File: config.mk
export PLATFORM = ihp-sg13g2
export DESIGN_NAME = sync_fifo_ext
export DESIGN_NICKNAME = d
export VERILOG_FILES = /design/src/rtl/sync_fifo_ext.sv
export SDC_FILE = /design/constraint.sdc
export NUM_CORES = 1
export LEC_CHECK = 0
export BUFFER_PORTS_ARGS = -buffer_cell sg13g2_buf_2
export CORE_ASPECT_RATIO = 0.6
export CORE_MARGIN = 20
export CORE_UTILIZATION = 59
export DETAILED_ROUTE_END_ITERATION = 10
export PLACE_DENSITY_LB_ADDON = 0.15
export SLEW_MARGIN = 15
export SYNTH_ARGS = -nofsm -noshare
export SYNTH_HDL_FRONTEND = slang
export SYNTH_SLANG_ARGS = --single-unit
File: constraint.sdc
create_clock -name clk -period 1.75 [get_ports clk]
set_clock_uncertainty 0.2 [all_clocks]
set_input_delay 0.2625 -clock clk [delete_from_list [all_inputs] [get_ports clk]]
set_output_delay 0.2625 -clock clk [all_outputs]
set_load 0.01 [all_outputs]
File: src/rtl/sync_fifo_ext.sv
// Parametrised synchronous FIFO: any depth, standard or first-word-fall-through read,
// occupancy count, almost-full/empty thresholds, sticky error flags and synchronous flush.
module sync_fifo_ext #(
    parameter int unsigned DATA_LEN   = 8,
    parameter int unsigned DEPTH      = 8,
    parameter int unsigned ADDR_WIDTH = 3,
    parameter int unsigned FWFT       = 0,
    parameter int unsigned AF_LEVEL   = 6,
    parameter int unsigned AE_LEVEL   = 2
) (
    input  logic                  clk,
    input  logic                  sys_rst,
    input  logic                  flush,
    input  logic                  wr_en,
    input  logic [DATA_LEN-1:0]   data_in,
    input  logic                  rd_en,
    output logic [DATA_LEN-1:0]   data_out,
    output logic                  rd_valid,
    output logic                  empty,
    output logic                  full,
    output logic                  almost_full,
    output logic                  almost_empty,
    output logic [ADDR_WIDTH:0]   count,
    output logic                  overflow,
    output logic                  underflow
);

    localparam int unsigned LastIdx = DEPTH - 1;
    localparam logic [ADDR_WIDTH-1:0] LastPtr  = LastIdx[ADDR_WIDTH-1:0];
    localparam logic [ADDR_WIDTH:0]   DepthCnt = DEPTH[ADDR_WIDTH:0];
    localparam logic [ADDR_WIDTH:0]   AfCnt    = AF_LEVEL[ADDR_WIDTH:0];
    localparam logic [ADDR_WIDTH:0]   AeCnt    = AE_LEVEL[ADDR_WIDTH:0];

    logic [DATA_LEN-1:0]   mem [DEPTH];
    logic [ADDR_WIDTH-1:0] wr_ptr_q, wr_ptr_d;
    logic [ADDR_WIDTH-1:0] rd_ptr_q, rd_ptr_d;
    logic [ADDR_WIDTH:0]   count_q, count_d;
    logic                  empty_q, full_q, af_q, ae_q;
    logic                  overflow_q, underflow_q;
    logic [DATA_LEN-1:0]   dout_q;
    logic                  rd_valid_q;
    logic                  rd_acc, wr_acc;

    // A write at full still goes in when a read frees a slot on the same edge.
    assign rd_acc = rd_en & ~empty_q;
    assign wr_acc = wr_en & (~full_q | rd_acc);

    // Explicit wrap compare so non-power-of-2 depths stay inside the array.
    always_comb begin
        wr_ptr_d = wr_ptr_q;
        rd_ptr_d = rd_ptr_q;
        if (wr_acc) begin
            wr_ptr_d = (wr_ptr_q == LastPtr) ? '0 : wr_ptr_q + ADDR_WIDTH'(1);
        end
        if (rd_acc) begin
            rd_ptr_d = (rd_ptr_q == LastPtr) ? '0 : rd_ptr_q + ADDR_WIDTH'(1);
        end
        count_d = count_q + (ADDR_WIDTH + 1)'(wr_acc) - (ADDR_WIDTH + 1)'(rd_acc);
    end

    always_ff @(posedge clk) begin
        if (!sys_rst && !flush && wr_acc) begin
            mem[wr_ptr_q] <= data_in;
        end
    end

    always_ff @(posedge clk) begin
        if (sys_rst) begin
            wr_ptr_q    <= '0;
            rd_ptr_q    <= '0;
            count_q     <= '0;
            empty_q     <= 1'b1;
            full_q      <= 1'b0;
            af_q        <= 1'b0;
            ae_q        <= 1'b1;
            overflow_q  <= 1'b0;
            underflow_q <= 1'b0;
            rd_valid_q  <= 1'b0;
            dout_q      <= '0;
        end else if (flush) begin
            wr_ptr_q    <= '0;
            rd_ptr_q    <= '0;
            count_q     <= '0;
            empty_q     <= 1'b1;
            full_q      <= 1'b0;
            af_q        <= 1'b0;
            ae_q        <= 1'b1;
            overflow_q  <= 1'b0;
            underflow_q <= 1'b0;
            rd_valid_q  <= 1'b0;
        end else begin
            wr_ptr_q    <= wr_ptr_d;
            rd_ptr_q    <= rd_ptr_d;
            count_q     <= count_d;
            empty_q     <= (count_d == '0);
            full_q      <= (count_d == DepthCnt);
            af_q        <= (count_d >= AfCnt);
            ae_q        <= (count_d <= AeCnt);
            overflow_q  <= overflow_q | (wr_en & ~wr_acc);
            underflow_q <= underflow_q | (rd_en & ~rd_acc);
            rd_valid_q  <= rd_acc;
            if (rd_acc) begin
                dout_q <= mem[rd_ptr_q];
            end
        end
    end

    assign data_out     = (FWFT != 0) ? mem[rd_ptr_q] : dout_q;
    assign rd_valid     = (FWFT != 0) ? ~empty_q : rd_valid_q;
    assign empty        = empty_q;
    assign full         = full_q;
    assign almost_full  = af_q;
    assign almost_empty = ae_q;
    assign count        = count_q;
    assign overflow     = overflow_q;
    assign underflow    = underflow_q;

endmodule

File: ihp-sg13g2_excerpts/config.mk
# Excerpt of ihp-sg13g2/config.mk
# A value set with ?= is a default, which the design's own settings replace.
export DONT_USE_CELLS += \
sg13g2_lgcp_1 \
sg13g2_sighold \
sg13g2_slgcp_1 \
sg13g2_dfrbp_2
export IO_PLACER_V ?= Metal2
export IO_PLACER_H ?= Metal3
export CORE_MARGIN ?= 17.5
export PLACE_DENSITY ?= 0.65
export MIN_ROUTING_LAYER    ?= Metal2
export MAX_ROUTING_LAYER    ?= Metal5
File: ihp-sg13g2_excerpts/tech.lef
# Excerpt of ihp-sg13g2/lef/sg13g2_tech.lef
LAYER Metal2
  TYPE ROUTING ;
  DIRECTION VERTICAL ;
  PITCH 0.48 ;
  WIDTH 0.20 ;
END Metal2
LAYER Metal3
  TYPE ROUTING ;
  DIRECTION HORIZONTAL ;
  PITCH 0.42 ;
  WIDTH 0.20 ;
END Metal3
LAYER Metal4
  TYPE ROUTING ;
  DIRECTION VERTICAL ;
  PITCH 0.48 ;
  WIDTH 0.20 ;
END Metal4
LAYER Metal5
  TYPE ROUTING ;
  DIRECTION HORIZONTAL ;
  PITCH 0.42 ;
  WIDTH 0.20 ;
END Metal5
# Excerpt of ihp-sg13g2/lef/sg13g2_stdcell.lef
SITE CoreSite
  CLASS CORE ;
  SIZE 0.48 BY 3.78 ;
END CoreSite
File: ihp-sg13g2_excerpts/setRC.tcl
# Excerpt of ihp-sg13g2/setRC.tcl
# kohm/um and pF/um, for estimates until the routed wires are extracted.
set_layer_rc -layer Metal2 -resistance 2.53519E-03 -capacitance 1.69121E-04
set_layer_rc -layer Metal3 -resistance 1.54329E-03 -capacitance 1.82832E-04
set_layer_rc -layer Metal4 -resistance 6.31424E-04 -capacitance 1.66454E-04
set_layer_rc -layer Metal5 -resistance 6.84051E-04 -capacitance 8.57431E-05
set_wire_rc -signal -resistance 2.07259E-03 -capacitance 1.73072E-04
set_wire_rc -clock -resistance 2.48603E-03 -capacitance 1.44812E-04
File: ihp-sg13g2_excerpts/cells.lib
/* Excerpt of the cell library that the flow read, with its values unchanged. Cells: for some kinds
   of gate, the type with the most total area after synthesis of run 1. It also covers part of the
   worst setup path after synthesis of run 1. Some of that path's arcs have their delay table, with
   only the index points near the path's slews and loads. Of an arc's conditions, only those that
   set its delay on the path are kept. The other tables are samples, cut to their first index
   points. Other cells, attributes and tables are omitted. */
/* ihp-sg13g2/lib/sg13g2_stdcell_typ_1p20V_25C.lib */
library (sg13g2_stdcell_typ_1p20V_25C) {
  delay_model : table_lookup;
  capacitive_load_unit (1,pf);
  leakage_power_unit : "1pW";
  time_unit : "1ns";
  voltage_unit : "1V";
  nom_temperature : 25;
  nom_voltage : 1.2;
  operating_conditions (sg13g2_stdcell_typ_1p20V_25C) {
    process : 1;
    temperature : 25;
    voltage : 1.2;
  }
  power_lut_template (POWER_7x7ds1) {
    variable_1 : input_transition_time;
    variable_2 : total_output_net_capacitance;
  }
  lu_table_template (TIMING_DELAY_7x7ds1) {
    variable_1 : input_net_transition;
    variable_2 : total_output_net_capacitance;
  }
  power_lut_template (passive_POWER_7x1ds1) {
    variable_1 : input_transition_time;
  }
  cell (sg13g2_a21oi_2) {
    area : 14.5152;
    pin (Y) {
      direction : "output";
      function : "!((A1*A2)+B1)";
      max_capacitance : 0.6;
      timing () {
        related_pin : "A2";
        timing_sense : negative_unate;
        timing_type : combinational;
        cell_rise (TIMING_DELAY_7x7ds1) {
          index_1 ("0.0186, 0.0966");
          index_2 ("0.001, 0.0468");
          values ( \
            "0.0509954, 0.185723", \
            "0.0785486, 0.218856" \
          );
        }
      }
    }
    pin (A1) {
      direction : "input";
      capacitance : 0.00581304;
    }
    pin (A2) {
      direction : "input";
      capacitance : 0.00608028;
    }
    pin (B1) {
      direction : "input";
      capacitance : 0.00564011;
    }
  }
  cell (sg13g2_a22oi_1) {
    area : 10.8486;
    cell_leakage_power : 138.865;
    pin (Y) {
      direction : "output";
      function : "!((A1*A2)+(B1*B2))";
      max_capacitance : 0.3;
    }
    pin (A1) {
      direction : "input";
      capacitance : 0.00310361;
    }
    pin (A2) {
      direction : "input";
      capacitance : 0.00309569;
    }
    pin (B1) {
      direction : "input";
      capacitance : 0.00303787;
    }
    pin (B2) {
      direction : "input";
      capacitance : 0.00301539;
    }
  }
  cell (sg13g2_buf_4) {
    area : 14.5152;
    pin (X) {
      direction : "output";
      function : "A";
      max_capacitance : 1.2;
      timing () {
        related_pin : "A";
        timing_sense : positive_unate;
        timing_type : combinational;
        cell_fall (TIMING_DELAY_7x7ds1) {
          index_1 ("0.0186, 0.0966, 0.174");
          index_2 ("0.001, 0.0936");
          values ( \
            "0.0624446, 0.126646", \
            "0.0998451, 0.165055", \
            "0.124525, 0.191821" \
          );
        }
      }
    }
    pin (A) {
      direction : "input";
      capacitance : 0.00370215;
    }
  }
  cell (sg13g2_dfrbpq_1) {
    area : 48.9888;
    cell_leakage_power : 510.516;
    pin (Q) {
      direction : "output";
      function : "IQ";
      max_capacitance : 0.3;
      timing () {
        related_pin : "CLK";
        timing_sense : non_unate;
        timing_type : rising_edge;
        cell_fall (TIMING_DELAY_7x7ds1) {
          index_1 ("0.0186, 0.0966");
          index_2 ("0.001, 0.0234");
          values ( \
            "0.154285, 0.209118", \
            "0.191894, 0.246853" \
          );
        }
      }
    }
    pin (CLK) {
      direction : "input";
      capacitance : 0.00276968;
      internal_power () {
        rise_power (passive_POWER_7x1ds1) {
          index_1 ("0.0186, 0.0966, 0.174");
          values ( \
            "0.0110468, 0.0106605, 0.0106869" \
          );
        }
      }
    }
    pin (D) {
      direction : "input";
      capacitance : 0.00141962;
    }
    pin (RESET_B) {
      direction : "input";
      capacitance : 0.00508666;
    }
    ff (IQ,IQN) {
      clear : "RESET_B'";
      clocked_on : "CLK";
      next_state : "D";
    }
  }
  cell (sg13g2_mux2_1) {
    area : 18.144;
    cell_leakage_power : 246.339;
    pin (X) {
      direction : "output";
      function : "(!S*A0)+(S*A1)";
      max_capacitance : 0.3;
      timing () {
        related_pin : "S";
        timing_sense : negative_unate;
        timing_type : combinational;
        when : "(A0 * !A1)";
        cell_fall (TIMING_DELAY_7x7ds1) {
          index_1 ("0.174, 0.3294");
          index_2 ("0.001, 0.0234, 0.039");
          values ( \
            "0.193266, 0.259153, 0.295551", \
            "0.223782, 0.289763, 0.326061" \
          );
        }
      }
      internal_power () {
        related_pin : "S";
        rise_power (POWER_7x7ds1) {
          index_1 ("0.0186, 0.0966");
          index_2 ("0.001, 0.0234");
          values ( \
            "0.00907677, 0.00945737", \
            "0.00898543, 0.00934673" \
          );
        }
      }
    }
    pin (A0) {
      direction : "input";
      capacitance : 0.00278055;
    }
    pin (A1) {
      direction : "input";
      capacitance : 0.00288461;
    }
    pin (S) {
      direction : "input";
      capacitance : 0.00505031;
    }
  }
  cell (sg13g2_nand2b_2) {
    area : 14.5152;
    pin (Y) {
      direction : "output";
      function : "!(!A_N*B)";
      max_capacitance : 0.6;
      timing () {
        related_pin : "A_N";
        timing_sense : positive_unate;
        timing_type : combinational;
        cell_fall (TIMING_DELAY_7x7ds1) {
          index_1 ("0.0186, 0.0966");
          index_2 ("0.001, 0.0468");
          values ( \
            "0.0842136, 0.188233", \
            "0.122387, 0.226631" \
          );
        }
      }
    }
    pin (A_N) {
      direction : "input";
      capacitance : 0.00219968;
    }
    pin (B) {
      direction : "input";
      capacitance : 0.00561566;
    }
  }
  cell (sg13g2_nand3_1) {
    area : 9.072;
    cell_leakage_power : 87.1848;
    pin (Y) {
      direction : "output";
      function : "!(A*B*C)";
      max_capacitance : 0.3;
    }
    pin (A) {
      direction : "input";
      capacitance : 0.00287977;
    }
    pin (B) {
      direction : "input";
      capacitance : 0.00300949;
    }
    pin (C) {
      direction : "input";
      capacitance : 0.00297917;
    }
  }
  cell (sg13g2_nand3b_1) {
    area : 12.7008;
    pin (Y) {
      direction : "output";
      function : "!(!A_N*B*C)";
      max_capacitance : 0.3;
      timing () {
        related_pin : "C";
        timing_sense : negative_unate;
        timing_type : combinational;
        cell_fall (TIMING_DELAY_7x7ds1) {
          index_1 ("0.0966, 0.174, 0.3294");
          index_2 ("0.001, 0.0234, 0.039");
          values ( \
            "0.0852217, 0.226951, 0.320666", \
            "0.10193, 0.253028, 0.347963", \
            "0.125252, 0.297875, 0.3982" \
          );
        }
      }
    }
    pin (A_N) {
      direction : "input";
      capacitance : 0.00222256;
    }
    pin (B) {
      direction : "input";
      capacitance : 0.00297309;
    }
    pin (C) {
      direction : "input";
      capacitance : 0.00298984;
    }
  }
  cell (sg13g2_nor2_1) {
    area : 7.2576;
    cell_leakage_power : 82.9235;
    pin (Y) {
      direction : "output";
      function : "!(A+B)";
      max_capacitance : 0.3;
    }
    pin (A) {
      direction : "input";
      capacitance : 0.00304068;
    }
    pin (B) {
      direction : "input";
      capacitance : 0.00291906;
    }
  }
  cell (sg13g2_nor3_2) {
    area : 16.3296;
    pin (Y) {
      direction : "output";
      function : "!(A+B+C)";
      max_capacitance : 0.6;
      timing () {
        related_pin : "C";
        timing_sense : negative_unate;
        timing_type : combinational;
        cell_rise (TIMING_DELAY_7x7ds1) {
          index_1 ("0.0186, 0.0966, 0.174");
          index_2 ("0.001, 0.0468");
          values ( \
            "0.0462979, 0.253526", \
            "0.0695274, 0.282839", \
            "0.0837911, 0.313448" \
          );
        }
      }
    }
    pin (A) {
      direction : "input";
      capacitance : 0.00575969;
    }
    pin (B) {
      direction : "input";
      capacitance : 0.0057518;
    }
    pin (C) {
      direction : "input";
      capacitance : 0.00557185;
    }
  }
}
Cells and area after synthesis of run 1, for the excerpt's cell types
{"lib_cell": "dfrbpq_1", "n": 89, "area_um2": 4360.0}
{"lib_cell": "mux2_1", "n": 75, "area_um2": 1360.8}
{"lib_cell": "nor2_1", "n": 13, "area_um2": 94.3}
{"lib_cell": "a22oi_1", "n": 8, "area_um2": 86.8}
{"lib_cell": "nand3_1", "n": 9, "area_um2": 81.6}
{"lib_cell": "nor3_2", "n": 4, "area_um2": 65.3}
{"lib_cell": "nand3b_1", "n": 2, "area_um2": 25.4}
{"lib_cell": "a21oi_2", "n": 1, "area_um2": 14.5}
{"lib_cell": "buf_4", "n": 1, "area_um2": 14.5}
{"lib_cell": "nand2b_2", "n": 1, "area_um2": 14.5}
{"lib_cell": "types not in the excerpt (20)", "n": 79, "area_um2": 1192.1}
{"lib_cell": "all cells", "n": 282, "area_um2": 7309.9}

Cell delays on the worst setup path before layout of run 1
No wires, ideal clock.
{"block": "synth_launch", "path_kind": "register -> register", "launch_clk_at_ns": 0.0000}
{"lib_cell": "dfrbpq_1", "arc": "CLK->Q", "edge_in_out": "rise->fall", "input_transition_ns": 0.0000, "load_pF": 0.0180, "cell_delay_ns": 0.1870, "t_out_ns": 0.1870}
{"lib_cell": "nand2b_2", "arc": "A_N->Y", "edge_in_out": "fall->fall", "input_transition_ns": 0.0633, "load_pF": 0.0195, "cell_delay_ns": 0.1482, "t_out_ns": 0.3352}
{"lib_cell": "a21oi_2", "arc": "A2->Y", "edge_in_out": "fall->rise", "input_transition_ns": 0.0723, "load_pF": 0.0170, "cell_delay_ns": 0.1184, "t_out_ns": 0.4536}
{"lib_cell": "nand3b_1", "arc": "C->Y", "edge_in_out": "rise->fall", "input_transition_ns": 0.0987, "load_pF": 0.0036, "cell_delay_ns": 0.1018, "t_out_ns": 0.5554}
{"lib_cell": "buf_4", "arc": "A->X", "edge_in_out": "fall->fall", "input_transition_ns": 0.0633, "load_pF": 0.0216, "cell_delay_ns": 0.0983, "t_out_ns": 0.6537}
{"lib_cell": "nor3_2", "arc": "C->Y", "edge_in_out": "fall->rise", "input_transition_ns": 0.0327, "load_pF": 0.0408, "cell_delay_ns": 0.2314, "t_out_ns": 0.8851}
{"lib_cell": "mux2_1", "arc": "S->X", "edge_in_out": "rise->fall", "input_transition_ns": 0.2861, "load_pF": 0.0014, "cell_delay_ns": 0.2166, "t_out_ns": 1.1016}
{"block": "synth_path_end", "arrival_ns": 1.1016, "required_time_ns": 1.4284, "setup_slack_ns": 0.3267}

==> results.toml, run 1 <==
[run_status]
run_status = "complete, but fails checks"
violations = "max-fanout violations"

[layout]
final-seq-area_sq_um = 4360
area_growth_pct = 25.44
fin_nets = 449
num-fill-cells = 436
diodes = 0
drive_gt1_share_pct = 14.97
multi_input_area_sq_um = 2758
fin_util_pct = 76.83

[place]
dpl.hpwl_microns = 8904
io_buffers = 31
place.gp.congestion = 0.4737

[cts]
htreeDepth = 4
numCtsBuffers = 17
root_buffer = "buf_8"
clkTransAtPathRegs_ns = 0.03
cts.sinks = 89
clk_latency_ns = 0.30
cts_tree = "done"
clock_path_buffers = 2

[yosys]
ys_types = 30
yosysWarnings = 1
synth_top_cell_area_share_pct = 59.65
netlist_instances = 282
yosysMostFrequentCell = "dfrbpq_1"
synth_top_area_cell = "dfrbpq_1"
synthFlopType = "dfrbpq_1"
synthTopCellsByCount = "dfrbpq_1 (89), mux2_1 (75), mux4_1 (16)"
ys_ff_latch = 89
synth.area.top_cells = "dfrbpq_1 (60%), mux2_1 (19%), mux4_1 (8.3%)"
syn_avg_cell_area_sq_um = 25.92
synth_area_sq_um = 7310
ys_seq_area_share_pct = 59.65

[die]
core_area_sq_um = 11940
fp.dieW_microns = 183.7
start_util_pct = 61.25
boundaryPins = 32
std_cell_rows = 22
die_h_microns = 126.2
tapcell.inserted = 0
dieArea_sq_um = 23190

[routing]
route.vias.total = 2505
firstDrtPassIters = 4
route.metal3.wl_microns = 5824
vias_per_cell = 5.680
wl_microns = 12340
wl_metal2_microns = 6368
wl_metal4_microns = 145
drt_iter0_markers = 145
wire_per_inst_microns = 27.98
drtAntennaViolNets = 0
drc_errors = 0

[sta]
period_share_pct = 96.94
hold_viol = 0
fmax_ghz = 0.5895
whs_ns = 0.01394
rsz0062_at_grt = "false"
setup_viol = 0
period_needed_ns = 1.696
slew_viol_final = 0
worstMarginPinSlew_ns = 0.2728
tns_ns = 0
maxSlewHeadroom_pct = 89.12
drv_fanout = 1

[grt]
grt_pass1_wl_microns = 18910
grt_max_degree = 17
grt_pass1_vias = 2745
antenna_found_initial = 0
grt_overflow_total = 0
track_usage_pct = 7.530

[power]
p_per_area_nw_per_um2 = 567.3
power_frac_comb_pct = 4.8
pwr-share-seq_pct = 56.7
p_leak_nw = 243.4
p_sw_uw = 777.5
p_total_mw = 5.202
internal_power_mw = 4.424
p_clk_share_pct = 38.5
switching_share_pct = 14.95
irDropWorstVdd_mv = 8.057

[critical_path]
cp_top_family = "buffers and inverters"
critPathSlowestCell = "dlygate4sd3_1"
cpPeakStageDelay_ns = 0.35
r2r_cells = 7
crit_type = "input port to flip-flop"
cp_max_fo = 8
crit_cells = 9
start_kind = "input port"
critPathBufInv = 4
worstPathArrival_ns = 1.67
crit_path_end_kind = "flip-flop"
cp.required_ns = 1.72
path_cells = "dlygate4sd3_1 > buf_2 > nand2b_2 > a21oi_2 > nand3b_1 > buf_4 > nor3_2 > buf_4 > mux2_1"
cpMostUsedCell = "buf_4"

[worst_hold_path]
hp-class = "input port to flip-flop"
min_delay_path_depth = 2

[flow_run]
cap_viol_max_count = 0
## cell type report
cell class | instances | share of cell area [%]
clock buffer | 17 | 8.172
clock inverter | 7 | 0.4155
inverter | 14 | 0.8310
multi-input combinational | 165 | 30.08
sequential | 89 | 47.55
tie | 89 | 7.044
timing repair buffer | 60 | 5.916
## flip-flops by register name (all words and copies together) (netlist names)
signal / count
rd_valid: 1
overflow: 1
mem: 64
wr_ptr_q: 3
almost_empty: 1
data_out: 8
underflow: 1
full: 1
almost_full: 1
count: 4
empty: 1
rd_ptr_q: 3
## cell usage in the layout (no fill, tap or decap), types with 2 or more instances in the layout
master / count
inv_1: 21
nand3_1: 9
nor3_2: 4
nor2_1: 13
nand2_1: 4
buf_1: 18
nand3b_1: 2
a21o_1: 3
buf_16: 16
buf_2: 37
xor2_1: 5
a22oi_1: 8
xnor2_1: 5
dlygate4sd3_1: 2
and2_1: 2
tiehi: 89
mux2_1: 75
nor2b_1: 2
buf_4: 3
mux4_1: 16
dfrbpq_1: 89
a21oi_1: 6
## metrics by stage
step / area (sq um) / cells / setup WS [ns]
after detailed placement: 8306 / 412 / 0.08802
final: 9170 / 441 / 0.05354
after global routing: 9170 / 441 / 0.006543
after floorplan: 7949 / 370 / 0.3267
after global placement: 8306 / 412 / 0.1451
after CTS: 9126 / 438 / 0.02454
## worst register-to-register path, stage delays in order (launching register included)
cell and delay (ns):
dfrbpq_1 0.21, nand2b_2 0.17, a21oi_2 0.13, nand3b_1 0.20, buf_4 0.14, nor3_2 0.07, buf_4 0.15, mux2_1 0.18
## power by group through the flow
stage | clock network, mW | logic, mW | registers [mW]
global route | 2.10 | 0.273 | 2.96
global placement | 0 | 0.233 | 2.97
detailed placement | 0 | 0.240 | 2.97
floorplan | 0 | 0.182 | 2.95
finish | 2.00 | 0.251 | 2.95
CTS | 2.03 | 0.246 | 2.95
## cell families after synthesis
logic type,Yosys count,share of synthesized area (%)
multiplexers,91,26.96
flip-flops,89,59.65
AND/OR/NAND/NOR,45,5.883
buffers and inverters,27,2.581
AO/OA/AOI/OAI,19,2.850
XOR/XNOR,10,1.986
other,1,0.09928
## routing by layer
metal / GRT usage, % / up-vias / part of all wire (%)
Metal1: - / 1334 / -
Metal2: 18.26 / 1143 / 52
Metal3: 12.56 / 28 / 47
Metal4: 0 / 0 / 1.2
Metal5: 0 / - / 0
## path summary, 6_finish.rpt
path / start / endpoint / slack, ns
max: rd_en / mem[0][4]$_DFFE_PP_ / 0.05
min: data_in[2] / mem[1][2]$_DFFE_PP_ / 0.01
max reg2reg: empty$_SDFF_PP1_ / mem[0][4]$_DFFE_PP_ / 0.18
min reg2reg: underflow$_SDFF_PP0_ / underflow$_SDFF_PP0_ / 0.08
## repair_timing
item	4_1_cts	5_1_grt
hold buffers	2	0
endpoints found under the setup margin	0	35
resized for setup	0	3
endpoints found under the hold margin	2	0
setup buffers	0	3
Power figures use the tool's default switching activity.
==> run 2, diff against run 1 <==
==> constraint.sdc (replaced) <==
create_clock -name clk -period 1.75 [get_ports clk]
set_clock_uncertainty 0.2 [all_clocks]
set_input_delay 0.175 -clock clk [delete_from_list [all_inputs] [get_ports clk]]
set_output_delay 0.175 -clock clk [all_outputs]
set_load 0.01 [all_outputs]
==> run 2 against run 1 <==
Effect of this change:
- the flow still finishes with violations (max-fanout violations)
- cell count is 2.0% higher
- clock power hardly changed
- fmax is 3.0% higher
- critical path depth is 1 lower
- first-iteration DRC count is 31% lower
- sequential cell count stayed put
- sequential power hardly changed
- via count is 1.2% lower
- sequential share of layout area is 0.73 points lower
==> results.toml, run 2 (synthesized netlist as in run 1, its figures left out) <==
[run_status]
run_status = "complete, but fails checks"
violations = "max-fanout violations"

[cts]
cts.sinks = 89
htreeDepth = 4
cts_tree = "done"
root_buffer = "buf_8"
post-cts-setup-buffers = 0
numCtsBuffers = 17
clock_path_buffers = 2
clkTransAtPathRegs_ns = 0.03
clk_latency_ns = 0.29

[sta]
drv_fanout = 1
period_needed_ns = 1.647
hold_viol = 0
worstMarginPinSlew_ns = 0.3070
period_share_pct = 94.10
rsz0062_at_grt = "false"
slew_viol_final = 0
setup_viol = 0
maxSlewHeadroom_pct = 87.76
tns_ns = 0
fmax_ghz = 0.6072

[die]
core_area_sq_um = 11940
die_h_microns = 126.2
dieArea_sq_um = 23190
start_util_pct = 61.25
std_cell_rows = 22
tapcell.inserted = 0
boundaryPins = 32
fp.dieW_microns = 183.7

[routing]
drtAntennaViolNets = 0
firstDrtPassIters = 4
drc_errors = 0
route.vias.total = 2476
wl_microns = 12000
wire_per_inst_microns = 26.66
drt_iter0_markers = 100
vias_per_cell = 5.502

[layout]
fin_nets = 458
final_cell_mix = "dfrbpq_1 (89), tiehi (89), mux2_1 (75)"
fin_util_pct = 78.03
diodes = 0
drive_gt1_share_pct = 14.22
largest_register_ffs = 64
area_growth_pct = 27.40
num-fill-cells = 429
largest_register = "mem"

[grt]
grt_max_degree = 17
grt_pass1_wl_microns = 18840
track_usage_pct = 7.406
grt_overflow_total = 0
antenna_found_initial = 0
grt_pass1_vias = 2767

[power]
irDropWorstVdd_mv = 11.27
p_per_area_nw_per_um2 = 559.3
p_total_mw = 5.209
p_leak_nw = 239.9

[critical_path]
critPathBufInv = 3
rrSetupSlack_ns = 0.16
cp.required_ns = 1.72
rr_endpoint = "mem[0][6]$_DFFE_PP_"
crit_type = "input port to flip-flop"
cp_max_fo = 8
critPathSlowestCell = "dlygate4sd3_1"
worstPathArrival_ns = 1.61
start_kind = "input port"
crit_path_end_kind = "flip-flop"
path_cells = "dlygate4sd3_1 > buf_2 > nand2b_2 > a21oi_2 > nand3b_1 > nor3_2 > buf_2 > mux2_1"
cp_top_family = "buffers and inverters"
cpPeakStageDelay_ns = 0.34
r2r_cells = 6
r2r_start = "empty$_SDFF_PP1_"
cpMostUsedCell = "buf_2"

[flow_run]
cap_viol_max_count = 0

[worst_hold_path]
hp-class = "flip-flop to flip-flop"
worstHoldEndpoint = "underflow$_SDFF_PP0_"
min_delay_path_depth = 2
hp-start = "underflow$_SDFF_PP0_"

[place]
place.gp.congestion = 0.4746
io_buffers = 31
dpl.hpwl_microns = 8847
-- run 2: cell count changes in the layout (fill, tap and decap cells not counted) --
cell           delta
buf_1             -1
buf_2             +2
buf_4             -3
dlygate4sd3_1    +11
nor2b_1           +1
nor2b_2           -1
-- run 2: how the worst max path moves through the flow --
| stage | start | endpoint | cells past startpoint |
|---|---|---|---|
| 2_1_floorplan | empty$_SDFF_PP1_ | mem[3][0]$_DFFE_PP_ | 6 |
| 3_3_place_gp | rd_en | mem[0][1]$_DFFE_PP_ | 7 |
| 3_5_place_dp | empty$_SDFF_PP1_ | mem[0][6]$_DFFE_PP_ | 6 |
| 4_1_cts | rd_en | mem[0][6]$_DFFE_PP_ | 8 |
| 5_1_grt | rd_en | mem[0][6]$_DFFE_PP_ | 8 |
| 6_report | rd_en | mem[0][6]$_DFFE_PP_ | 8 |
-- run 2: power breakdown --
group | switching (mW) | internal (mW)
Clock | 0.621 | 1.38
Combinational | 0.106 | 0.155
Sequential | 0.0461 | 2.90
Total | 0.773 | 4.44
-- run 2: repair_timing --
item                      in CTS  in global routing
gates resized for setup        0                  0
hold buffers                  13                  0
hold endpoints to repair      71                  0
-- run 2: per-stage QoR --
| step | hold WS, ns | cell area (sq um) | setup WS (ns) | instances |
|---|---|---|---|---|
| 5_1_grt | 0.1161 | 9313 | 0.03155 | 450 |
| 6_report | 0.09268 | 9313 | 0.1032 | 450 |
| 2_1_floorplan | 0.08692 | 7949 | 0.3267 | 370 |
| 4_1_cts | 0.09621 | 9313 | 0.1264 | 450 |
| 3_5_place_dp | 0.08659 | 8314 | 0.2127 | 413 |
| 3_3_place_gp | 0.08236 | 8314 | 0.2390 | 413 |
-- run 2: layout make-up --
class                   count  area, sq um  share of cell area [%]
clock buffers              17        749.3                   8.046
clock inverters             7        38.10                  0.4091
inverters                  14        76.20                  0.8182
multi-input cells         165         2754                   29.57
flip-flops and latches     89         4360                   46.81
tie cells                  89        645.9                   6.936
repair buffers             69        689.5                   7.403
-- run 2: worst reg2reg max path, delay by kind of cell (launching register included) --
| kind | cells | stage delay (ns) |
|---|---|---|
| flip-flops | 1 | 0.19 |
| AND/OR/NAND/NOR | 3 | 0.53 |
| multiplexers | 1 | 0.21 |
| AO/OA/AOI/OAI | 1 | 0.15 |
| buffers and inverters | 1 | 0.19 |
-- run 2: metal layers --
metal | global-route usage [%] | wire length [microns] | up-vias
Metal2 | 16.96 | 6081 | 1106
Metal3 | 13.03 | 5801 | 22
Metal4 | 0.09944 | 115 | 0
Metal5 | 0 | 0 | -
Metal1 | - | - | 1348
==> run 3, diff against run 2 <==
- PLACE_DENSITY: unset -> 0.8
- PLACE_DENSITY_LB_ADDON: 0.15 -> unset
==> run 3 against run 2 <==
Effect of this change:
- first-iteration DRC count is 19% lower
- highest routed layer unchanged
- wire length increased by 8.8%
- power rose by 0.40%
- setup slack lost 0.0070 ns
- the flow still finishes with violations (max-fanout violations)
- global-route usage increased by 0.59 points
- combinational power increased by 3%
- register-to-register slack about the same
- clock power hardly changed
- sequential share of layout area decreased by 0.17 points
- cell count stayed put
- via count increased by 2.6%
==> results.toml, run 3 (synthesized netlist as in run 1, its figures left out) <==
[grt]
track_usage_pct = 7.993
grt_pass1_wl_microns = 20220
grt_overflow_total = 0
grt_max_degree = 17
grt_pass1_vias = 2803
antenna_found_initial = 0

[cts]
clock_path_buffers = 2
cts_tree = "done"
cts.sinks = 89
numCtsBuffers = 17
htreeDepth = 4
clkTransAtPathRegs_ns = 0.03
clk_latency_ns = 0.29
root_buffer = "buf_8"

[layout]
largest_register_ffs = 64
diodes = 0
fin_util_pct = 78.32
fin_cells = 450
largest_register = "mem"
area_growth_pct = 27.87
final_cell_mix = "dfrbpq_1 (89), tiehi (89), mux2_1 (75)"
drive_gt1_share_pct = 15.78
fin_nets = 458
fin_area_sq_um = 9348

[die]
boundaryPins = 32
tapcell.inserted = 0
die_h_microns = 126.2
std_cell_rows = 22
dieArea_sq_um = 23190
core_area_sq_um = 11940
fp.dieW_microns = 183.7
start_util_pct = 61.25

[critical_path]
worstPathArrival_ns = 1.62
crit_type = "input port to flip-flop"
start_kind = "input port"
cp_max_fo = 8
cp.required_ns = 1.72
crit_path_end_kind = "flip-flop"

[power]
p_leak_nw = 236.3
p_clk_share_pct = 38.5
power_frac_comb_pct = 5.2
p_per_area_nw_per_um2 = 559.4
p_total_mw = 5.229
internal_power_mw = 4.436
switching_share_pct = 15.16
pwr-share-seq_pct = 56.4
irDropWorstVdd_mv = 3.784
p_sw_uw = 793.0

[place]
dpl_cell_area_sq_um = 8348
dpl.hpwl_microns = 9140
placedCellCount = 413
io_buffers = 31
place_ws_ns = 0.1547
place.gp.congestion = 0.4631

[sta]
slew_viol_final = 0
maxSlewHeadroom_pct = 84.78
period_needed_ns = 1.654
setup_viol = 0
worstMarginPinSlew_ns = 0.3817
drv_fanout = 1
whs_ns = 0.03526
fmax_ghz = 0.6047
rsz0062_at_grt = "false"
tns_ns = 0
period_share_pct = 94.50
setup_ws_ns = 0.09619
hold_viol = 0

[run_status]
run_status = "complete, but fails checks"
violations = "max-fanout violations"

[routing]
vias_per_cell = 5.644
firstDrtPassIters = 4
drc_errors = 0
drtAntennaViolNets = 0
wl_microns = 13050
route.vias.total = 2540
drt_iter0_markers = 81
wire_per_inst_microns = 29.00

[flow_run]
cap_viol_max_count = 0

[worst_hold_path]
hp-class = "input port to flip-flop"
run 3: cell types whose count changed in the layout (fill, tap and decap cells not counted), sizes merged:
| cell | before | now |
|---|---|---|
| dlygate4sd3 | 13 | 12 |
| buf | 73 | 74 |
run 3: repair_timing:
item                       CTS  global route
gates resized for setup      0             1
setup buffers                0             1
setup endpoints to repair    0            25
hold buffers                12             0
hold endpoints to repair    68             0
run 3: final timing paths:
check / from / to / slack, ns / cells past startpoint
hold / removal: sys_rst / count[2]$_SDFF_PP0_ / 0.04 / 3
setup / recovery: rd_en / mem[2][2]$_DFFE_PP_ / 0.1 / 9
setup reg to reg: empty$_SDFF_PP1_ / mem[2][2]$_DFFE_PP_ / 0.15 / 7
hold reg to reg: data_out[1]$_SDFFE_PP0P_ / data_out[1]$_SDFFE_PP0P_ / 0.11 / 2
run 3: layout make-up:
cell class	instances	area, sq um
Multi-Input combinational cell	165	2754
Sequential cell	89	4360
Tie cell	89	645.9
Clock inverter	7	38.10
Fill cell	424	2587
Inverter	14	76.20
Clock buffer	17	749.3
Timing Repair Buffer	69	723.9
run 3: critical path, stage by stage:
cell and delay [ns]:
dlygate4sd3_1 0.35, buf_2 0.10, nand2b_2 0.10, a21oi_2 0.15
nand3b_1 0.14, buf_4 0.12, nor3_2 0.07, buf_2 0.20
mux2_1 0.21
run 3: routing by layer:
metal / GRT usage, % / up-vias / routed length (microns)
Metal5: 0 / - / 0
Metal2: 19.91 / 1157 / 7014
Metal3: 12.89 / 28 / 5834
Metal1: - / 1355 / -
Metal4: 0.05967 / 0 / 203
run 3: power groups by stage:
| stage | clock network (mW) | logic, mW | registers [mW] |
|---|---|---|---|
| after CTS | 2.03 | 0.263 | 2.95 |
| after floorplan | 0 | 0.182 | 2.95 |
| after global routing | 2.09 | 0.293 | 2.96 |
| after global placement | 0 | 0.236 | 2.97 |
| after detailed placement | 0 | 0.242 | 2.97 |
| final | 2.01 | 0.269 | 2.95 |
